The PDK used here is IHP SG13G2 with a modified .lib file: the timing, capacitance and power values were changed, while the .lef, .gds and wire RC files are unchanged. All results below are for the modified .lib, and differ from what the original PDK gives.

--- config.mk ---
export PLATFORM = ihp-sg13g2
export DESIGN_NAME = io_spi_rx_peripheral_flat
export DESIGN_NICKNAME = d
export VERILOG_FILES = /design/src/rtl/io_spi_pkg.sv /design/src/rtl/io_spi_rx_peripheral_if.sv /design/src/rtl/io_spi_sync_edge.sv /design/src/rtl/io_spi_rx_peripheral.sv /design/src/flat_wrapper.sv
export SDC_FILE = /design/constraint.sdc
export NUM_CORES = 1
export LEC_CHECK = 0
export BUFFER_PORTS_ARGS = -buffer_cell sg13g2_buf_4
export CORE_AREA = 20 20 101 104
export CTS_CLUSTER_SIZE = 8
export DETAILED_ROUTE_END_ITERATION = 10
export DIE_AREA = 0 0 121 124
export LIB_FILES = /design/modified/sg13g2_stdcell_typ_1p20V_25C.lib
export PLACE_DENSITY = 0.79
export REMOVE_ABC_BUFFERS = 1
export SLEW_MARGIN = 40
export SYNTH_ARGS = -nofsm -noshare
export SYNTH_HDL_FRONTEND = slang
export SYNTH_HIERARCHICAL = 1
export SYNTH_SLANG_ARGS = --single-unit
--- constraint.sdc ---
create_clock -name clk_in -period 1.5 [get_ports clk_in]
set_clock_uncertainty 0.05 [all_clocks]
set_input_delay 0.225 -clock clk_in [delete_from_list [all_inputs] [get_ports clk_in]]
set_output_delay 0.225 -clock clk_in [all_outputs]
set_load 0.01 [all_outputs]
--- src/rtl/io_spi_pkg.sv ---
// -----------------------------------------------------------------------------
// io_spi_pkg
// Shared definitions for the IO SPI link: frame size, default idle byte,
// bit counter width and the peripheral FSM state encoding.
// -----------------------------------------------------------------------------
package io_spi_pkg;

  localparam int SPI_FRAME_BITS = 8;
  localparam int BIT_CNT_W      = $clog2(SPI_FRAME_BITS);

  localparam logic [SPI_FRAME_BITS-1:0] IDLE_BYTE_DEFAULT = 8'hFF;

  // Counter value while the last bit of a frame is being received.
  localparam logic [BIT_CNT_W-1:0] LAST_BIT = BIT_CNT_W'(SPI_FRAME_BITS - 1);

  typedef enum logic {
    ST_IDLE   = 1'b0,
    ST_ACTIVE = 1'b1
  } spi_state_e;

endpackage

--- src/rtl/io_spi_rx_peripheral_if.sv ---
// -----------------------------------------------------------------------------
// io_spi_rx_peripheral_if
// Bundles the SPI pins and the local byte handshake of the SPI peripheral.
//   slave  : the peripheral (receives SCLK/CS_N/MOSI, tx_data/tx_load;
//            drives MISO, MISO enable, tx_ready, tx_underrun, rx_*, busy)
//   master : the SPI controller plus the local host feeding tx_data
// -----------------------------------------------------------------------------
interface io_spi_rx_peripheral_if;
  import io_spi_pkg::*;

  logic                      spi_sclk;
  logic                      spi_cs_n;
  logic                      spi_mosi;
  logic                      spi_miso;
  logic                      spi_miso_oe;
  logic [SPI_FRAME_BITS-1:0] tx_data;
  logic                      tx_load;
  logic                      tx_ready;
  logic                      tx_underrun;
  logic [SPI_FRAME_BITS-1:0] rx_buffer;
  logic                      rx_valid;
  logic                      busy;

  modport slave (
    input  spi_sclk, spi_cs_n, spi_mosi, tx_data, tx_load,
    output spi_miso, spi_miso_oe, tx_ready, tx_underrun, rx_buffer, rx_valid, busy
  );

  modport master (
    output spi_sclk, spi_cs_n, spi_mosi, tx_data, tx_load,
    input  spi_miso, spi_miso_oe, tx_ready, tx_underrun, rx_buffer, rx_valid, busy
  );

endinterface

--- src/rtl/io_spi_sync_edge.sv ---
// -----------------------------------------------------------------------------
// io_spi_sync_edge
// STAGES-deep flip-flop synchroniser for one asynchronous input, followed by
// a registered copy of the last stage used for edge detection.
//   clk, rst  : clock, asynchronous active-high reset
//   async_in  : asynchronous input pin
//   level     : synchronised level (last synchroniser stage)
//   rise/fall : one-cycle pulses on a synchronised 0->1 / 1->0 transition
// Every stage resets to 0. For CS_N this means a select held low across reset
// produces no falling edge, so a frame only starts on a genuine CS_N fall.
// -----------------------------------------------------------------------------
module io_spi_sync_edge #(
  parameter int STAGES = 2
) (
  input  logic clk,
  input  logic rst,
  input  logic async_in,
  output logic level,
  output logic rise,
  output logic fall
);

  if (STAGES < 2) begin : g_bad_stages
    $error("io_spi_sync_edge: STAGES must be at least 2");
  end

  logic [STAGES-1:0] sync_q, sync_d;
  logic              last_q, last_d;

  // NOTE: every signal assigned here gets its default first, so no path
  // leaves a value unassigned and no latch is inferred.
  always_comb begin
    sync_d = {sync_q[STAGES-2:0], async_in};
    last_d = sync_q[STAGES-1];
  end

  // NOTE: state flops use non-blocking assignments so every register samples
  // the values from before the clock edge, independent of statement order.
  always_ff @(posedge clk or posedge rst) begin
    if (rst) begin
      sync_q <= '0;
      last_q <= 1'b0;
    end else begin
      sync_q <= sync_d;
      last_q <= last_d;
    end
  end

  assign level = sync_q[STAGES-1];
  assign rise  =  level & ~last_q;
  assign fall  = ~level &  last_q;

endmodule

--- src/rtl/io_spi_rx_peripheral.sv ---
// -----------------------------------------------------------------------------
// io_spi_rx_peripheral
// SPI mode-0 peripheral, MSB first, 8-bit frames, several bytes per CS_N.
// SCLK, CS_N and MOSI are oversampled in the clk_in domain.
//   clk_in : system clock (SCLK period must be >= 8 clk_in periods)
//   reset  : asynchronous, active-high reset
//   bus    : SPI pins (sclk, cs_n, mosi, miso, miso_oe) plus the local side:
//            tx_data/tx_load/tx_ready/tx_underrun for the one-deep transmit
//            holding register, rx_buffer/rx_valid for received bytes, busy.
// -----------------------------------------------------------------------------
module io_spi_rx_peripheral
  import io_spi_pkg::*;
#(
  parameter int                        SYNC_STAGES = 2,
  parameter logic [SPI_FRAME_BITS-1:0] IDLE_BYTE   = IDLE_BYTE_DEFAULT
) (
  input  logic                   clk_in,
  input  logic                   reset,
  io_spi_rx_peripheral_if.slave  bus
);

  // ---------------------------------------------------------------------------
  // Input synchronisers
  // ---------------------------------------------------------------------------
  logic sclk_rise, sclk_fall, sclk_level_unused;
  logic cs_rise, cs_fall, cs_level_unused;
  logic mosi_sync, mosi_rise_unused, mosi_fall_unused;

  io_spi_sync_edge #(.STAGES(SYNC_STAGES)) u_sync_sclk (
    .clk(clk_in), .rst(reset), .async_in(bus.spi_sclk),
    .level(sclk_level_unused), .rise(sclk_rise), .fall(sclk_fall)
  );

  io_spi_sync_edge #(.STAGES(SYNC_STAGES)) u_sync_cs_n (
    .clk(clk_in), .rst(reset), .async_in(bus.spi_cs_n),
    .level(cs_level_unused), .rise(cs_rise), .fall(cs_fall)
  );

  io_spi_sync_edge #(.STAGES(SYNC_STAGES)) u_sync_mosi (
    .clk(clk_in), .rst(reset), .async_in(bus.spi_mosi),
    .level(mosi_sync), .rise(mosi_rise_unused), .fall(mosi_fall_unused)
  );

  // ---------------------------------------------------------------------------
  // State
  // ---------------------------------------------------------------------------
  spi_state_e                state_q, state_d;
  logic [BIT_CNT_W-1:0]      bit_cnt_q, bit_cnt_d;
  logic [SPI_FRAME_BITS-2:0] rx_shift_q, rx_shift_d;   // bits received so far
  logic [SPI_FRAME_BITS-1:0] tx_shift_q, tx_shift_d;   // MISO is always bit 7
  logic [SPI_FRAME_BITS-1:0] rx_buffer_q, rx_buffer_d;
  logic                      rx_valid_q, rx_valid_d;
  logic                      underrun_q, underrun_d;
  logic [SPI_FRAME_BITS-1:0] hold_q, hold_d;
  logic                      hold_full_q, hold_full_d;

  logic                      start_byte;
  logic [SPI_FRAME_BITS-1:0] rx_byte;

  always_comb begin
    state_d     = state_q;
    bit_cnt_d   = bit_cnt_q;
    rx_shift_d  = rx_shift_q;
    tx_shift_d  = tx_shift_q;
    rx_buffer_d = rx_buffer_q;
    rx_valid_d  = 1'b0;
    underrun_d  = 1'b0;
    hold_d      = hold_q;
    hold_full_d = hold_full_q;
    start_byte  = 1'b0;
    rx_byte     = {rx_shift_q, mosi_sync};

    case (state_q)
      ST_IDLE: begin
        // SCLK edges are ignored until the controller selects us.
        if (cs_fall) begin
          state_d    = ST_ACTIVE;
          bit_cnt_d  = '0;
          start_byte = 1'b1;
        end
      end

      ST_ACTIVE: begin
        // Deselect takes priority over an SCLK edge seen in the same cycle;
        // any partial byte is dropped and the holding register is left alone.
        if (cs_rise) begin
          state_d    = ST_IDLE;
          bit_cnt_d  = '0;
          tx_shift_d = '0;
        end else if (sclk_rise) begin
          rx_shift_d = rx_byte[SPI_FRAME_BITS-2:0];
          bit_cnt_d  = bit_cnt_q + BIT_CNT_W'(1);   // wraps to 0 after bit 7
          if (bit_cnt_q == LAST_BIT) begin
            rx_buffer_d = rx_byte;
            rx_valid_d  = 1'b1;
          end
        end else if (sclk_fall) begin
          // A falling edge with the counter at 0 follows a completed byte,
          // so it starts the next one instead of shifting.
          if (bit_cnt_q != '0) begin
            tx_shift_d = {tx_shift_q[SPI_FRAME_BITS-2:0], 1'b0};
          end else begin
            start_byte = 1'b1;
          end
        end
      end

      default: state_d = ST_IDLE;
    endcase

    if (start_byte) begin
      if (hold_full_q) begin
        tx_shift_d  = hold_q;
        hold_full_d = 1'b0;
      end else begin
        tx_shift_d = IDLE_BYTE;
        underrun_d = 1'b1;
      end
    end

    // Acceptance is judged on the flag before this cycle's reload: a load
    // racing a reload of an empty register lands for the following byte,
    // while a load racing the consumption of a full register is dropped.
    if (bus.tx_load && !hold_full_q) begin
      hold_d      = bus.tx_data;
      hold_full_d = 1'b1;
    end
  end

  always_ff @(posedge clk_in or posedge reset) begin
    if (reset) begin
      state_q     <= ST_IDLE;
      bit_cnt_q   <= '0;
      rx_shift_q  <= '0;
      tx_shift_q  <= '0;
      rx_buffer_q <= '0;
      rx_valid_q  <= 1'b0;
      underrun_q  <= 1'b0;
      hold_q      <= '0;
      hold_full_q <= 1'b0;
    end else begin
      state_q     <= state_d;
      bit_cnt_q   <= bit_cnt_d;
      rx_shift_q  <= rx_shift_d;
      tx_shift_q  <= tx_shift_d;
      rx_buffer_q <= rx_buffer_d;
      rx_valid_q  <= rx_valid_d;
      underrun_q  <= underrun_d;
      hold_q      <= hold_d;
      hold_full_q <= hold_full_d;
    end
  end

  // ---------------------------------------------------------------------------
  // Outputs
  // ---------------------------------------------------------------------------
  assign bus.spi_miso    = tx_shift_q[SPI_FRAME_BITS-1];
  assign bus.spi_miso_oe = (state_q == ST_ACTIVE);
  assign bus.busy        = (state_q == ST_ACTIVE);
  assign bus.tx_ready    = ~hold_full_q;
  assign bus.tx_underrun = underrun_q;
  assign bus.rx_buffer   = rx_buffer_q;
  assign bus.rx_valid    = rx_valid_q;

endmodule

--- src/flat_wrapper.sv ---
// flat-port wrapper written by rule: the top's interface ports become plain ports
module io_spi_rx_peripheral_flat import io_spi_pkg::*;
#(
  parameter int                        SYNC_STAGES = 2,
  parameter logic [SPI_FRAME_BITS-1:0] IDLE_BYTE   = IDLE_BYTE_DEFAULT
)
  (clk_in, reset, bus_spi_sclk, bus_spi_cs_n, bus_spi_mosi, bus_tx_data, bus_tx_load, bus_spi_miso, bus_spi_miso_oe, bus_tx_ready, bus_tx_underrun, bus_rx_buffer, bus_rx_valid, bus_busy);
  io_spi_rx_peripheral_if bus_i ();
  input  logic clk_in;
  input  logic reset;
  input wire logic [$bits(bus_i.spi_sclk)-1:0] bus_spi_sclk;
  input wire logic [$bits(bus_i.spi_cs_n)-1:0] bus_spi_cs_n;
  input wire logic [$bits(bus_i.spi_mosi)-1:0] bus_spi_mosi;
  input wire logic [$bits(bus_i.tx_data)-1:0] bus_tx_data;
  input wire logic [$bits(bus_i.tx_load)-1:0] bus_tx_load;
  output wire logic [$bits(bus_i.spi_miso)-1:0] bus_spi_miso;
  output wire logic [$bits(bus_i.spi_miso_oe)-1:0] bus_spi_miso_oe;
  output wire logic [$bits(bus_i.tx_ready)-1:0] bus_tx_ready;
  output wire logic [$bits(bus_i.tx_underrun)-1:0] bus_tx_underrun;
  output wire logic [$bits(bus_i.rx_buffer)-1:0] bus_rx_buffer;
  output wire logic [$bits(bus_i.rx_valid)-1:0] bus_rx_valid;
  output wire logic [$bits(bus_i.busy)-1:0] bus_busy;
  assign bus_i.spi_sclk = bus_spi_sclk;
  assign bus_i.spi_cs_n = bus_spi_cs_n;
  assign bus_i.spi_mosi = bus_spi_mosi;
  assign bus_i.tx_data = bus_tx_data;
  assign bus_i.tx_load = bus_tx_load;
  assign bus_spi_miso = bus_i.spi_miso;
  assign bus_spi_miso_oe = bus_i.spi_miso_oe;
  assign bus_tx_ready = bus_i.tx_ready;
  assign bus_tx_underrun = bus_i.tx_underrun;
  assign bus_rx_buffer = bus_i.rx_buffer;
  assign bus_rx_valid = bus_i.rx_valid;
  assign bus_busy = bus_i.busy;
  io_spi_rx_peripheral #(.SYNC_STAGES(SYNC_STAGES), .IDLE_BYTE(IDLE_BYTE)) u_core (.clk_in(clk_in), .reset(reset), .bus(bus_i));
endmodule
--- ihp-sg13g2_excerpts/config.mk ---
# From ihp-sg13g2/config.mk (excerpt)
# The design's config.mk overrides what is set with ?=.
export DONT_USE_CELLS += \
sg13g2_lgcp_1 \
sg13g2_sighold \
sg13g2_slgcp_1 \
sg13g2_dfrbp_2
export MIN_ROUTING_LAYER    ?= Metal2
export MAX_ROUTING_LAYER    ?= Metal5
--- ihp-sg13g2_excerpts/tech.lef ---
# From ihp-sg13g2/lef/sg13g2_tech.lef (excerpt)
LAYER Metal2
  TYPE ROUTING ;
  DIRECTION VERTICAL ;
  PITCH 0.48 ;
  WIDTH 0.20 ;
END Metal2
LAYER Metal3
  TYPE ROUTING ;
  DIRECTION HORIZONTAL ;
  PITCH 0.42 ;
  WIDTH 0.20 ;
END Metal3
LAYER Metal4
  TYPE ROUTING ;
  DIRECTION VERTICAL ;
  PITCH 0.48 ;
  WIDTH 0.20 ;
END Metal4
LAYER Metal5
  TYPE ROUTING ;
  DIRECTION HORIZONTAL ;
  PITCH 0.42 ;
  WIDTH 0.20 ;
END Metal5
# From ihp-sg13g2/lef/sg13g2_stdcell.lef (excerpt)
SITE CoreSite
  CLASS CORE ;
  SIZE 0.48 BY 3.78 ;
END CoreSite
--- ihp-sg13g2_excerpts/setRC.tcl ---
# From ihp-sg13g2/setRC.tcl (excerpt)
# kohm/um and pF/um, for estimates until the routed wires are extracted.
set_layer_rc -layer Metal2 -resistance 2.53519E-03 -capacitance 1.69121E-04
set_layer_rc -layer Metal3 -resistance 1.54329E-03 -capacitance 1.82832E-04
set_layer_rc -layer Metal4 -resistance 6.31424E-04 -capacitance 1.66454E-04
set_layer_rc -layer Metal5 -resistance 6.84051E-04 -capacitance 8.57431E-05
set_wire_rc -signal -resistance 2.07259E-03 -capacitance 1.73072E-04
set_wire_rc -clock -resistance 2.48603E-03 -capacitance 1.44812E-04
--- ihp-sg13g2_excerpts/modified/cells.lib ---
/* modified .lib: these are not the original PDK's values */
/* An excerpt, not the whole library; the values are the modified ones that the flow read. Cells:
   for some kinds of gate, the type with the most instances after synthesis of the first run. It
   also covers part of the worst setup path after synthesis of the first run. Some of that path's
   arcs have their delay table, with only the index points near the path's slews and loads. The
   other tables are samples, cut to their first index points. Other cells, attributes and tables are
   omitted. */
/* /design/modified/sg13g2_stdcell_typ_1p20V_25C.lib (modified) */
library (sg13g2_stdcell_typ_1p20V_25C) {
  delay_model : table_lookup;
  capacitive_load_unit (1,pf);
  leakage_power_unit : "1pW";
  time_unit : "1ns";
  voltage_unit : "1V";
  nom_voltage : 1.2;
  power_lut_template (POWER_7x7ds1) {
    variable_1 : input_transition_time;
    variable_2 : total_output_net_capacitance;
  }
  lu_table_template (TIMING_DELAY_7x7ds1) {
    variable_1 : input_net_transition;
    variable_2 : total_output_net_capacitance;
  }
  power_lut_template (passive_POWER_7x1ds1) {
    variable_1 : input_transition_time;
  }
  cell (sg13g2_a21oi_1) {
    area : 9.072;
    cell_leakage_power : 84.713;
    pin (Y) {
      direction : "output";
      function : "!((A1*A2)+B1)";
      timing () {
        related_pin : "A1";
        timing_sense : negative_unate;
        timing_type : combinational;
        cell_rise (TIMING_DELAY_7x7ds1) {
          index_1 ("0.0186, 0.0966, 0.174");
          index_2 ("0.001, 0.0234");
          values ( \
            "0.0408119, 0.155472", \
            "0.0632036, 0.183711", \
            "0.0754608, 0.207453" \
          );
        }
      }
    }
    pin (A1) {
      direction : "input";
      capacitance : 0.00349615;
    }
    pin (A2) {
      direction : "input";
      capacitance : 0.00353741;
    }
    pin (B1) {
      direction : "input";
      capacitance : 0.00333882;
    }
  }
  cell (sg13g2_buf_1) {
    area : 7.2576;
    cell_leakage_power : 69.4997;
    pin (X) {
      direction : "output";
      function : "A";
    }
    pin (A) {
      direction : "input";
      capacitance : 0.00217285;
    }
  }
  cell (sg13g2_buf_8) {
    area : 23.5872;
    pin (X) {
      direction : "output";
      function : "A";
      timing () {
        related_pin : "A";
        timing_sense : positive_unate;
        timing_type : combinational;
        cell_fall (TIMING_DELAY_7x7ds1) {
          index_1 ("0.0186, 0.0966, 0.174");
          index_2 ("0.001, 0.1872, 0.312");
          values ( \
            "0.0655624, 0.133727, 0.170874", \
            "0.104206, 0.173629, 0.210838", \
            "0.129934, 0.201608, 0.238833" \
          );
        }
      }
    }
    pin (A) {
      direction : "input";
      capacitance : 0.00822315;
    }
  }
  cell (sg13g2_dfrbpq_1) {
    area : 48.9888;
    cell_leakage_power : 306.31;
    pin (Q) {
      direction : "output";
      function : "IQ";
      timing () {
        related_pin : "CLK";
        timing_sense : non_unate;
        timing_type : rising_edge;
        cell_fall (TIMING_DELAY_7x7ds1) {
          index_1 ("0.0186, 0.0966, 0.174");
          index_2 ("0.001, 0.0234, 0.039");
          values ( \
            "0.106457, 0.144291, 0.168174", \
            "0.132407, 0.170329, 0.194306", \
            "0.149852, 0.187754, 0.211705" \
          );
        }
      }
    }
    pin (CLK) {
      direction : "input";
      capacitance : 0.00232653;
      internal_power () {
        rise_power (passive_POWER_7x1ds1) {
          index_1 ("0.0186, 0.0966, 0.174");
          values ( \
            "0.0146922, 0.0141785, 0.0142136" \
          );
        }
      }
    }
    pin (D) {
      direction : "input";
      capacitance : 0.00119248;
    }
    pin (RESET_B) {
      direction : "input";
      capacitance : 0.00427279;
    }
    ff (IQ,IQN) {
      clear : "RESET_B'";
      clocked_on : "CLK";
      next_state : "D";
    }
  }
  cell (sg13g2_inv_1) {
    area : 5.4432;
    cell_leakage_power : 29.6115;
    pin (Y) {
      direction : "output";
      function : "!(A)";
      timing () {
        related_pin : "A";
        timing_sense : negative_unate;
        timing_type : combinational;
        cell_rise (TIMING_DELAY_7x7ds1) {
          index_1 ("0.0186, 0.0966, 0.174");
          index_2 ("0.001, 0.0234");
          values ( \
            "0.0207703, 0.0857459", \
            "0.0402317, 0.128653", \
            "0.0499539, 0.16264" \
          );
        }
      }
    }
    pin (A) {
      direction : "input";
      capacitance : 0.00306817;
    }
  }
  cell (sg13g2_mux2_1) {
    area : 18.144;
    cell_leakage_power : 184.754;
    pin (X) {
      direction : "output";
      function : "(!S*A0)+(S*A1)";
      timing () {
        related_pin : "A0";
        timing_sense : positive_unate;
        timing_type : combinational;
        cell_rise (TIMING_DELAY_7x7ds1) {
          index_1 ("0.0186, 0.0966, 0.174");
          index_2 ("0.001, 0.0234, 0.039");
          values ( \
            "0.0699862, 0.132546, 0.171869", \
            "0.101446, 0.1643, 0.203709", \
            "0.122854, 0.1865, 0.226035" \
          );
        }
      }
      internal_power () {
        related_pin : "S";
        rise_power (POWER_7x7ds1) {
          index_1 ("0.0186, 0.0966");
          index_2 ("0.001, 0.0234");
          values ( \
            "0.00780602, 0.00813334", \
            "0.00772747, 0.00803819" \
          );
        }
      }
    }
    pin (A0) {
      direction : "input";
      capacitance : 0.00241908;
    }
    pin (A1) {
      direction : "input";
      capacitance : 0.00250961;
    }
    pin (S) {
      direction : "input";
      capacitance : 0.00439377;
    }
  }
  cell (sg13g2_nand2b_1) {
    area : 9.072;
    cell_leakage_power : 79.7432;
    pin (Y) {
      direction : "output";
      function : "!(!A_N*B)";
    }
    pin (A_N) {
      direction : "input";
      capacitance : 0.0024664;
    }
    pin (B) {
      direction : "input";
      capacitance : 0.00332791;
    }
  }
  cell (sg13g2_nand2b_2) {
    area : 14.5152;
    pin (Y) {
      direction : "output";
      function : "!(!A_N*B)";
      timing () {
        related_pin : "A_N";
        timing_sense : positive_unate;
        timing_type : combinational;
        cell_fall (TIMING_DELAY_7x7ds1) {
          index_1 ("0.0186, 0.0966, 0.174");
          index_2 ("0.001, 0.0468");
          values ( \
            "0.0656866, 0.146822", \
            "0.0954619, 0.176772", \
            "0.11586, 0.198171" \
          );
        }
      }
    }
    pin (A_N) {
      direction : "input";
      capacitance : 0.00241965;
    }
    pin (B) {
      direction : "input";
      capacitance : 0.00617723;
    }
  }
  cell (sg13g2_nor2_2) {
    area : 10.8864;
    pin (Y) {
      direction : "output";
      function : "!(A+B)";
      timing () {
        related_pin : "B";
        timing_sense : negative_unate;
        timing_type : combinational;
        cell_fall (TIMING_DELAY_7x7ds1) {
          index_1 ("0.3294, 0.6408");
          index_2 ("0.001, 0.0234");
          values ( \
            "0.0684531, 0.1699", \
            "0.0856194, 0.22888" \
          );
        }
      }
    }
    pin (A) {
      direction : "input";
      capacitance : 0.00481676;
    }
    pin (B) {
      direction : "input";
      capacitance : 0.00465159;
    }
  }
  cell (sg13g2_nor2b_1) {
    area : 9.072;
    cell_leakage_power : 65.129;
    pin (Y) {
      direction : "output";
      function : "!(A+!B_N)";
      timing () {
        related_pin : "B_N";
        timing_sense : positive_unate;
        timing_type : combinational;
        cell_fall (TIMING_DELAY_7x7ds1) {
          index_1 ("0.0186, 0.0966");
          index_2 ("0.001, 0.0234, 0.039");
          values ( \
            "0.0665894, 0.127598, 0.167144", \
            "0.104326, 0.166669, 0.206303" \
          );
        }
      }
    }
    pin (A) {
      direction : "input";
      capacitance : 0.00242649;
    }
    pin (B_N) {
      direction : "input";
      capacitance : 0.00188072;
    }
  }
  cell (sg13g2_nor4_2) {
    area : 21.7728;
    pin (Y) {
      direction : "output";
      function : "!(A+B+C+D)";
      timing () {
        related_pin : "B";
        timing_sense : negative_unate;
        timing_type : combinational;
        cell_rise (TIMING_DELAY_7x7ds1) {
          index_1 ("0.0186, 0.0966, 0.174");
          index_2 ("0.001, 0.0468");
          values ( \
            "0.120234, 0.430766", \
            "0.148902, 0.460936", \
            "0.167561, 0.48493" \
          );
        }
      }
    }
    pin (A) {
      direction : "input";
      capacitance : 0.00477987;
    }
    pin (B) {
      direction : "input";
      capacitance : 0.00474524;
    }
    pin (C) {
      direction : "input";
      capacitance : 0.00470781;
    }
    pin (D) {
      direction : "input";
      capacitance : 0.0045932;
    }
  }
  cell (sg13g2_o21ai_1) {
    area : 9.072;
    cell_leakage_power : 78.5168;
    pin (Y) {
      direction : "output";
      function : "!((A1+A2)*B1)";
      timing () {
        related_pin : "A1";
        timing_sense : negative_unate;
        timing_type : combinational;
        cell_rise (TIMING_DELAY_7x7ds1) {
          index_1 ("0.0186, 0.0966, 0.174");
          index_2 ("0.001, 0.0234");
          values ( \
            "0.0828835, 0.277297", \
            "0.118232, 0.31748", \
            "0.141216, 0.351869" \
          );
        }
      }
      internal_power () {
        related_pin : "B1";
        rise_power (POWER_7x7ds1) {
          index_1 ("0.0186, 0.0966, 0.174");
          index_2 ("0.001, 0.0234, 0.039");
          values ( \
            "0.00176066, 0.00229458, 0.00228666", \
            "0.00160122, 0.0020492, 0.00208971", \
            "0.00175537, 0.00189881, 0.00204057" \
          );
        }
      }
    }
    pin (A1) {
      direction : "input";
      capacitance : 0.00377614;
    }
    pin (A2) {
      direction : "input";
      capacitance : 0.00374147;
    }
    pin (B1) {
      direction : "input";
      capacitance : 0.00359479;
    }
  }
  cell (sg13g2_or4_1) {
    area : 14.5152;
    cell_leakage_power : 71.9832;
    pin (X) {
      direction : "output";
      function : "(A+B+C+D)";
      timing () {
        related_pin : "A";
        timing_sense : positive_unate;
        timing_type : combinational;
        cell_rise (TIMING_DELAY_7x7ds1) {
          index_1 ("0.0186, 0.0966, 0.174");
          index_2 ("0.001, 0.0234, 0.039");
          values ( \
            "0.0560665, 0.113869, 0.150542", \
            "0.0918229, 0.149498, 0.186184", \
            "0.116531, 0.175231, 0.211784" \
          );
        }
      }
    }
    pin (A) {
      direction : "input";
      capacitance : 0.00274312;
    }
    pin (B) {
      direction : "input";
      capacitance : 0.00264698;
    }
    pin (C) {
      direction : "input";
      capacitance : 0.00261225;
    }
    pin (D) {
      direction : "input";
      capacitance : 0.00252523;
    }
  }
  cell (sg13g2_xnor2_1) {
    area : 14.5152;
    cell_leakage_power : 149.971;
    pin (Y) {
      direction : "output";
      function : "!(A^B)";
      timing () {
        related_pin : "A";
        timing_sense : non_unate;
        timing_type : combinational;
        cell_rise (TIMING_DELAY_7x7ds1) {
          index_1 ("0.0186, 0.0966, 0.174");
          index_2 ("0.001, 0.0234");
          values ( \
            "0.0511323, 0.17523", \
            "0.0770215, 0.205468", \
            "0.0931044, 0.231585" \
          );
        }
      }
    }
    pin (A) {
      direction : "input";
      capacitance : 0.00517205;
    }
    pin (B) {
      direction : "input";
      capacitance : 0.00468125;
    }
  }
}
Results with the modified .lib:
Cells and area after synthesis of the first run, for the excerpt's cell types.
Cells by type: dfrbpq_1 (count 47, area of all instances 2302.5 um^2); mux2_1 (count 23, area of all instances 417.3 um^2); inv_1 (count 14, area of all instances 76.2 um^2); o21ai_1 (count 11, area of all instances 99.8 um^2); a21oi_1 (count 8, area of all instances 72.6 um^2); nand2b_1 (count 8, area of all instances 72.6 um^2); nor2b_1 (count 8, area of all instances 72.6 um^2); buf_1 (count 7, area of all instances 50.8 um^2); nand2b_2 (count 2, area of all instances 29.0 um^2); buf_8 (count 1, area of all instances 23.6 um^2); nor4_2 (count 1, area of all instances 21.8 um^2); or4_1 (count 1, area of all instances 14.5 um^2); xnor2_1 (count 1, area of all instances 14.5 um^2); nor2_2 (count 1, area of all instances 10.9 um^2); other types (11) (count 32, area of all instances 304.6 um^2); all cells (count 165, area of all instances 3583.2 um^2).

Worst setup path after synthesis of the first run, arc by arc. No wires, ideal clock.

Path kind: register to register. Launch clock arrival: 0.0000 ns.

Arc by arc: dfrbpq_1 (pins CLK to Q, transitions rise to fall, input slew 0.0000 ns, fanout 3, output load 0.0054 pF, arc delay 0.1077 ns); nor2b_1 (pins B_N to Y, transitions fall to fall, input slew 0.0188 ns, fanout 1, output load 0.0081 pF, arc delay 0.0860 ns); buf_8 (pins A to X, transitions fall to fall, input slew 0.0438 ns, fanout 9, output load 0.0247 pF, arc delay 0.0868 ns); nand2b_2 (pins A_N to Y, transitions fall to fall, input slew 0.0267 ns, fanout 5, output load 0.0179 pF, arc delay 0.0987 ns); nor4_2 (pins B to Y, transitions fall to rise, input slew 0.0574 ns, fanout 8, output load 0.0324 pF, arc delay 0.3481 ns); nor2_2 (pins B to Y, transitions rise to fall, input slew 0.3702 ns, fanout 3, output load 0.0092 pF, arc delay 0.1100 ns); o21ai_1 (pins A1 to Y, transitions fall to rise, input slew 0.0876 ns, fanout 1, output load 0.0012 pF, arc delay 0.1158 ns).

Data arrival time: 0.9531 ns. Required time: 1.3594 ns. Slack: 0.4063 ns.

Results with the modified .lib:
==> results_dict.tcl, run 1 <==
set metrics [dict create \
    cp_max_fo 6 \
    cts_tree "built" \
    grt_pass1_wl_mm 8.316 \
    grt_antenna_before_repair 0 \
    area_growth_pct 15.94 \
    antenna_left 0 \
    finalSetupViolCount 0 \
    clkTransAtPathRegs_ns 0.04 \
    crit_type "flip-flop to flip-flop" \
    ctsHoldBuffers 0 \
    highest_layer "Metal4" \
    slew_violations 0 \
    worst_ep_required_time_ns 1.60 \
    drt_iter0_drc 46 \
    postCtsResizedCells 0 \
    tightest_slew_ns 0.4099 \
    num_vias 1283 \
    crit_path_max_incr_delay_ns 0.27 \
    n_antenna_cell 0 \
    overflow 0 \
    grt_pass1_vias 1391 \
    synth.avg_cell_area_um2 21.71 \
    dp_hpwl_mm 4.038 \
    synth_area_mm2 0.003516 \
    n_fill_cell 298 \
    dieArea_mm2 0.01500 \
    end_kind "flip-flop" \
    worstPathCellList "nor2b_1 > nand2_1 > nor2_1 > buf_1 > mux2_1" \
    dr.pass1.iters 4 \
    cts_setup_buffers 0 \
    numCtsBuffers 9 \
    start_kind "flip-flop" \
    drv_fanout 0 \
    metal3WireLength_mm 2.221 \
    drc 0 \
    power_density_mw_per_mm2 938.0 \
    detail_route.wl_per_cell_um 25.07 \
    min_path_type "input port to flip-flop" \
    status "finished, final reports clean" \
    core_area_mm2 0.006401 \
    drv_cap 0 \
    fin_crit_sh_pct 79.78 \
    io_pins 28 \
    p_leak_nw 108.7 \
    grt_max_degree 9 \
    die_height_um 124 \
    numPortBuffers 27 \
    slew_headroom_pct 83.65 \
    ctsHtreeMaxLevel 3 \
    root_buffer "buf_4" \
    initial_core_util_pct 54.93 \
    drive_gt1_share_pct 21.46 \
    gp_congestion 0.4924 \
    fin_util_pct 63.69 \
    hold_viol 0 \
    clk_latency_ns 0.23 \
    syn_inst 162 \
    max_freq_mhz 835.7 \
    finalSetupTns_ns 0 \
    grt_setup_unrepaired "no" \
    fin_crit_ns 1.197 \
    finalNetCount 219 \
    vias_per_cell 6.259 \
    yosysWarnings 7 \
    clock_path_buffers 2 \
    dr_wl_metal4_um 66 \
    cp_slowest_cell "nor2b_1" \
    arrival_ns 1.29 \
    chipWidth_um 121 \
    cts.sink_count 46 \
    finalWirelength_mm 5.140 \
    wl_metal2_mm 2.851 \
    grt_util_all_layers_pct 4.960 \
    taps 0 \
    ir_drop_v 0.007007 \
    row_count 21 \
]
-- where the power goes --
group          internal [mW]  total [mW]  switching, mW
sequential              2.77        2.89          0.117
clock                  0.206       0.431          0.225
combinational          0.262       0.502          0.240
total                   3.24        3.82          0.582
-- worst paths after layout --
| check | from | endpoint | slack, ns | depth (start not counted) |
|---|---|---|---|---|
| hold reg to reg | u_core/u_sync_sclk/sync_q[0]$_DFF_PP0_ | u_core/u_sync_sclk/sync_q[1]$_DFF_PP0_ | 0.09 | 0 |
| setup / recovery | u_core/u_sync_sclk/sync_q[1]$_DFF_PP0_ | u_core/bus.rx_buffer[2]$_DFFE_PP0P_ | 0.30 | 5 |
| setup reg to reg | u_core/u_sync_sclk/sync_q[1]$_DFF_PP0_ | u_core/bus.rx_buffer[2]$_DFFE_PP0P_ | 0.30 | 5 |
| hold / removal | bus_spi_mosi | u_core/u_sync_mosi/sync_q[0]$_DFF_PP0_ | 0.03 | 1 |
| max in group asynchronous | reset | u_core/tx_shift_q[0]$_DFFE_PP0P_ | 0.71 | 4 |
| min in group asynchronous | reset | u_core/u_sync_mosi/sync_q[0]$_DFF_PP0_ | 0.14 | 2 |
-- cell type report --
| class | count | area (µm²) | area share, % |
|---|---|---|---|
| timing repair buffer | 41 | 495.3 | 12.15 |
| inverter | 14 | 76.20 | 1.869 |
| multi-input combinational | 93 | 1103 | 27.06 |
| sequential | 46 | 2253 | 55.27 |
| clock buffer | 11 | 148.8 | 3.649 |
-- flip-flops by register name, summed over array words and instances (netlist names) --
register / count
u_core/bus.busy: 1
u_core/tx_shift_q: 8
u_core/rx_shift_q: 7
u_core/bus.rx_buffer: 8
u_core/hold_full_q: 1
u_core/bit_cnt_q: 3
u_core/bus.tx_underrun: 1
u_core/u_sync_cs_n/sync_q: 2
u_core/u_sync_mosi/sync_q: 2
u_core/u_sync_cs_n/last_q: 1
u_core/bus.rx_valid: 1
u_core/hold_q: 8
u_core/u_sync_sclk/sync_q: 2
u_core/u_sync_sclk/last_q: 1
-- routing by layer --
metal | vias up | global-route usage (%)
Metal1 | 675 | -
Metal5 | - | 0
Metal2 | 592 | 12.11
Metal3 | 16 | 8.024
Metal4 | 0 | 0.1236
-- placed cells by master, fill, tap and decap left out, types with 2 or more instances in the layout --
cell,instances
nand3_1,2
nor2b_1,6
buf_4,36
dfrbpq_1,46
buf_1,13
a22oi_1,7
a21o_1,2
inv_1,14
mux2_1,23
nand2b_2,2
nor3_1,7
nand2b_1,8
buf_2,3
nor2_1,4
a21oi_1,8
nand2_1,5
o21ai_1,11
-- worst max-delay path, delay by kind of cell, from the launching register on --
kind / cells / cell delay [ns]
and+or+nand+nor: 3 / 0.54
DFF: 1 / 0.14
buffers and inverters: 1 / 0.22
muxes: 1 / 0.18
-- metrics by stage --
step | total power [mW] | setup slack (ns) | instances | hold slack [ns] | cell area, µm²
2_1_floorplan | 3.232 | 0.2875 | 153 | 0.07512 | 3433
3_3_place_gp | 3.376 | 0.3679 | 194 | 0.07526 | 3928
3_5_place_dp | 3.427 | 0.3057 | 194 | 0.07757 | 3928
4_1_cts | 3.844 | 0.2923 | 205 | 0.01766 | 4077
5_1_grt | 3.950 | 0.1631 | 205 | 0.007088 | 4077
6_report | 3.824 | 0.3034 | 205 | 0.02724 | 4077
Note: power is estimated with default switching activity, not from simulation.
==> inputs of run 2 (changes only) <==
==> constraint.sdc (replaced) <==
create_clock -name clk_in -period 1.2 [get_ports clk_in]
set_clock_uncertainty 0.05 [all_clocks]
set_input_delay 0.18 -clock clk_in [delete_from_list [all_inputs] [get_ports clk_in]]
set_output_delay 0.18 -clock clk_in [all_outputs]
set_load 0.01 [all_outputs]
Results with the modified .lib:
==> results_dict.tcl, run 2 (synthesis results as in run 1) <==
set metrics [dict create \
    min_path_type "input port to flip-flop" \
    drv_fanout 0 \
    drv_cap 0 \
    chipWidth_um 121 \
    status "finished, final reports clean" \
    metal3WireLength_mm 2.120 \
    netSwitchingPower_uw 726.5 \
    grt_antenna_before_repair 0 \
    place_area_mm2 0.003970 \
    sw_frac_of_total_pct 15.18 \
    layout_setup_ws_ns 0.1099 \
    clock_path_buffers 2 \
    grt_util_all_layers_pct 5.186 \
    root_buffer "buf_4" \
    ir_drop_v 0.009065 \
    detail_route.wl_per_cell_um 24.88 \
    layout_common_cells "dfrbpq_1, buf_4, mux2_1" \
    combPwrFrac_pct 13.4 \
    finalSetupViolCount 0 \
    fin_crit_sh_pct 90.84 \
    p_leak_nw 104.0 \
    drive_gt1_share_pct 22.27 \
    internal_power_mw 4.061 \
    dr_wl_metal4_um 161 \
    seq_power_share_pct 75.5 \
    vias_per_cell 6.166 \
    clkPwrFrac_pct 11.2 \
    numPortBuffers 27 \
    core_area_mm2 0.006401 \
    grt_pass1_vias 1392 \
    arrival_ns 1.18 \
    start_kind "flip-flop" \
    fin_crit_ns 1.090 \
    clk_latency_ns 0.23 \
    antenna_left 0 \
    drt_iter0_drc 51 \
    slew_headroom_pct 91.99 \
    cp_max_fo 8 \
    pre_cts_ws_ns 0.1229 \
    dr.pass1.iters 4 \
    dp_hpwl_mm 4.065 \
    end_kind "flip-flop" \
    cts_tree "built" \
    initial_core_util_pct 54.93 \
    power_density_mw_per_mm2 1149 \
    hold_viol 0 \
    row_count 21 \
    crit_type "flip-flop to flip-flop" \
    n_antenna_cell 0 \
    io_pins 28 \
    grt_max_degree 9 \
    clkTransAtPathRegs_ns 0.04 \
    area_growth_pct 18.52 \
    finalNetCount 225 \
    grt_pass1_wl_mm 8.431 \
    dieArea_mm2 0.01500 \
    num_vias 1301 \
    postCtsResizedCells 0 \
    die_height_um 124 \
    max_freq_mhz 917.3 \
    fin_area_mm2 0.004168 \
    overflow 0 \
    grt_setup_unrepaired "no" \
    gp_congestion 0.4922 \
    numCtsBuffers 9 \
    drc 0 \
    layout_commonest_cell "dfrbpq_1" \
    worst_ep_required_time_ns 1.29 \
    tightest_slew_ns 0.2010 \
    wl_metal2_mm 2.968 \
    n_fill_cell 310 \
    finalWirelength_mm 5.250 \
    taps 0 \
    cts.sink_count 46 \
    slew_violations 0 \
    ctsHtreeMaxLevel 3 \
]
## run 2: worst max-delay path: stages (launching register included)
cell	delay (ns)
dfrbpq_1	0.13
nor2b_1	0.10
nand2b_2	0.13
nor4_2	0.16
buf_1	0.20
o21ai_1	0.13
a22oi_1	0.10
## run 2: timing repair
item                                    4_1_cts  5_1_grt
hold buffers                                  3        0
endpoints found under the setup margin        0        0
endpoints found under the hold margin         3        0
setup buffers                                 0        0
## run 2: stage by stage
stage	cells	power, mW	hold slack [ns]	setup TNS, ns	util [%]
CTS	211	4.813	0.06355	0	65.11
global route	211	4.958	0.04610	0	65.11
global placement	197	4.230	0.07595	0	62.02
detailed placement	197	4.280	0.07670	0	62.02
floorplan	153	4.040	0.07512	-0.1002	-
finish	211	4.787	0.07167	0	65.11
## run 2: worst paths after layout
path | start | endpoint | slack, ns | cells past startpoint
worst min-delay path | bus_tx_data[0] | u_core/hold_q[0]$_DFFE_PP0P_ | 0.07 | 2
min in group asynchronous | reset | u_core/u_sync_mosi/sync_q[1]$_DFF_PP0_ | 0.10 | 2
worst max register to register | u_core/u_sync_cs_n/sync_q[1]$_DFF_PP0_ | u_core/tx_shift_q[6]$_DFFE_PP0P_ | 0.11 | 6
worst min register to register | u_core/u_sync_cs_n/sync_q[0]$_DFF_PP0_ | u_core/u_sync_cs_n/sync_q[1]$_DFF_PP0_ | 0.08 | 0
max in group asynchronous | reset | u_core/tx_shift_q[7]$_DFFE_PP0P_ | 0.59 | 4
worst max-delay path | u_core/u_sync_cs_n/sync_q[1]$_DFF_PP0_ | u_core/tx_shift_q[6]$_DFFE_PP0P_ | 0.11 | 6
## run 2: final cells by class
class	count	area, µm²	share of cell area (%)
Timing Repair Buffer	47	586.1	14.06
Sequential cell	46	2253	54.07
Inverter	14	76.20	1.828
Multi-Input combinational cell	93	1103	26.47
Clock buffer	11	148.8	3.570
## run 2: routing by layer
metal   global-route usage [%]  part of all wire, %  vias to the layer above
Metal1                       -                    -                      686
Metal2                   13.90                   57                      580
Metal3                   7.512                   40                       35
Metal4                       0                  3.1                        0
Metal5                       0                    0                        -
## run 2: power by group through the flow
stage / clock (mW) / combinational, mW / sequential (mW)
after floorplan: 0 / 0.426 / 3.61
after global placement: 0 / 0.602 / 3.63
after detailed placement: 0 / 0.629 / 3.65
after CTS: 0.552 / 0.641 / 3.62
after global routing: 0.606 / 0.710 / 3.64
final: 0.534 / 0.640 / 3.61
==> inputs of run 3 (changes only) <==
--- a/config.mk
+++ b/config.mk
@@ -6,12 +6,12 @@
 export NUM_CORES = 1
 export LEC_CHECK = 0
 export BUFFER_PORTS_ARGS = -buffer_cell sg13g2_buf_4
-export CORE_AREA = 20 20 101 104
+export CORE_AREA = 20 20 99 102
 export CTS_CLUSTER_SIZE = 8
 export DETAILED_ROUTE_END_ITERATION = 10
-export DIE_AREA = 0 0 121 124
+export DIE_AREA = 0 0 119 122
 export LIB_FILES = /design/modified/sg13g2_stdcell_typ_1p20V_25C.lib
-export PLACE_DENSITY = 0.79
+export PLACE_DENSITY = 0.82
 export REMOVE_ABC_BUFFERS = 1
 export SLEW_MARGIN = 40
 export SYNTH_ARGS = -nofsm -noshare
==> constraint.sdc (replaced) <==
create_clock -name clk_in -period 1.3 [get_ports clk_in]
set_clock_uncertainty 0.05 [all_clocks]
set_input_delay 0.195 -clock clk_in [delete_from_list [all_inputs] [get_ports clk_in]]
set_output_delay 0.195 -clock clk_in [all_outputs]
set_load 0.01 [all_outputs]
Results with the modified .lib:
==> results_dict.tcl, run 3 (synthesis results as in run 1) <==
set metrics [dict create \
    status "finished, final reports clean" \
    num_vias 1273 \
    seq_power_share_pct 75.5 \
    start_kind "flip-flop" \
    dp_hpwl_mm 3.891 \
    cts_tree "built" \
    wl_metal2_mm 2.823 \
    core_area_mm2 0.005951 \
    worst_ep_required_time_ns 1.39 \
    power_density_mw_per_mm2 1060 \
    layout_common_cells "dfrbpq_1, buf_4, mux2_1" \
    place_area_mm2 0.003961 \
    grt_antenna_before_repair 0 \
    combPwrFrac_pct 13.1 \
    drt_iter0_drc 70 \
    arrival_ns 1.20 \
    sw_frac_of_total_pct 15.01 \
    tightest_slew_ns 0.2474 \
    metal3WireLength_mm 2.152 \
    fin_crit_sh_pct 84.72 \
    drv_fanout 0 \
    cp_max_fo 8 \
    area_growth_pct 18.27 \
    slew_headroom_pct 90.13 \
    antenna_left 0 \
    grt_setup_unrepaired "no" \
    grt_max_degree 9 \
    grt_pass1_wl_mm 8.280 \
    vias_per_cell 6.033 \
    critPathBufInv 1 \
    initial_core_util_pct 59.09 \
    fin_crit_ns 1.101 \
    dpl.cell_count 197 \
    timing.rr.start "u_core/u_sync_cs_n/sync_q[1]$_DFF_PP0_" \
    n_antenna_cell 0 \
    dieArea_mm2 0.01452 \
    drive_gt1_share_pct 22.27 \
    multiInputGateArea_mm2 0.001103 \
    clk_latency_ns 0.23 \
    hold_viol 0 \
    seq_area_mm2 0.002253 \
    slew_violations 0 \
    worstPathCellList "nor2b_1 > nand2b_2 > nor4_2 > buf_1 > o21ai_1 > a22oi_1" \
    totalPowerFinal_mw 4.409 \
    numPortBuffers 27 \
    hp-start "u_core/u_sync_mosi/sync_q[0]$_DFF_PP0_" \
    ctsHtreeMaxLevel 3 \
    cts_setup_buffers 0 \
    cts.sink_count 46 \
    crit_family "simple AND/OR/NAND/NOR gates" \
    cp-startpoint "u_core/u_sync_cs_n/sync_q[1]$_DFF_PP0_" \
    numCtsBuffers 9 \
    grt_pass1_vias 1345 \
    min_path_type "flip-flop to flip-flop" \
    taps 0 \
    row_count 20 \
    crit_type "flip-flop to flip-flop" \
    clkTransAtPathRegs_ns 0.04 \
    finalNetCount 225 \
    crit_path_max_incr_delay_ns 0.21 \
    die_height_um 122 \
    io_pins 28 \
    internal_power_mw 3.747 \
    n_fill_cell 269 \
    finalSetupTns_ns 0 \
    layout_commonest_cell "dfrbpq_1" \
    overflow 0 \
    detail_route.wl_per_cell_um 23.95 \
    grt_util_all_layers_pct 5.347 \
    ir_drop_v 0.01039 \
    dr.pass1.iters 4 \
    p_leak_nw 87.64 \
    finalSetupViolCount 0 \
    netSwitchingPower_uw 661.9 \
    clock_path_buffers 2 \
    drv_cap 0 \
    root_buffer "buf_4" \
    fin_area_mm2 0.004159 \
    finalWirelength_mm 5.053 \
    final_cells 211 \
    max_freq_mhz 907.9 \
    chipWidth_um 119 \
    clkPwrFrac_pct 11.4 \
    dr_wl_metal4_um 77 \
    cp_slowest_cell "buf_1" \
    gp_congestion 0.5106 \
    end_kind "flip-flop" \
    drc 0 \
]
[run 3: area by class of cell]
cell class | count | area share (%)
Timing Repair Buffer | 47 | 13.87
Multi-Input combinational cell | 93 | 26.53
Inverter | 14 | 1.832
Sequential cell | 46 | 54.19
Clock buffer | 11 | 3.578
[run 3: final timing paths]
check / end / slack (ns) / cells after the start
setup reg to reg: u_core/tx_shift_q[2]$_DFFE_PP0P_ / 0.20 / 6
hold reg to reg: u_core/u_sync_mosi/sync_q[1]$_DFF_PP0_ / 0.08 / 0
setup / recovery: u_core/tx_shift_q[2]$_DFFE_PP0P_ / 0.20 / 6
max in group asynchronous: u_core/bus.rx_buffer[7]$_DFFE_PP0P_ / 0.65 / 4
hold / removal: u_core/u_sync_mosi/sync_q[1]$_DFF_PP0_ / 0.08 / 0
min in group asynchronous: u_core/u_sync_mosi/sync_q[1]$_DFF_PP0_ / 0.11 / 2
[run 3: worst reg2reg max path: stages, from the launching register on]
cell,delay (ns)
dfrbpq_1,0.13
nor2b_1,0.11
nand2b_2,0.13
nor4_2,0.15
buf_1,0.21
o21ai_1,0.14
a22oi_1,0.09
[run 3: power by group through the flow]
| stage | clock [mW] | sequential [mW] | combinational [mW] |
|---|---|---|---|
| 2_1_floorplan | 0 | 3.34 | 0.394 |
| 3_3_place_gp | 0 | 3.35 | 0.548 |
| 3_5_place_dp | 0 | 3.37 | 0.570 |
| 4_1_cts | 0.515 | 3.34 | 0.580 |
| 5_1_grt | 0.562 | 3.36 | 0.644 |
| 6_report | 0.501 | 3.33 | 0.578 |
[run 3: timing repair]
action                                 4_1_cts  5_1_grt
gates resized for setup                      0        0
hold buffers                                 3        0
setup endpoints to repair                    0        0
endpoints found under the hold margin        3        0
[run 3: per-layer routing]
layer	share of wire, %	up-vias	global-route usage, %
Metal1	-	683	-
Metal2	56	568	14.43
Metal3	43	22	7.917
Metal4	1.5	0	0
Metal5	0	-	0
[run 3: per-stage QoR]
stage | setup WS, ns | utilization (%) | hold slack (ns)
global route | 0.06610 | 69.88 | 0.06305
floorplan | 0.08748 | - | 0.07512
finish | 0.1986 | 69.88 | 0.08452
CTS | 0.2109 | 69.88 | 0.07700
detailed placement | 0.2282 | 66.55 | 0.07635
global placement | 0.2634 | 66.55 | 0.07672
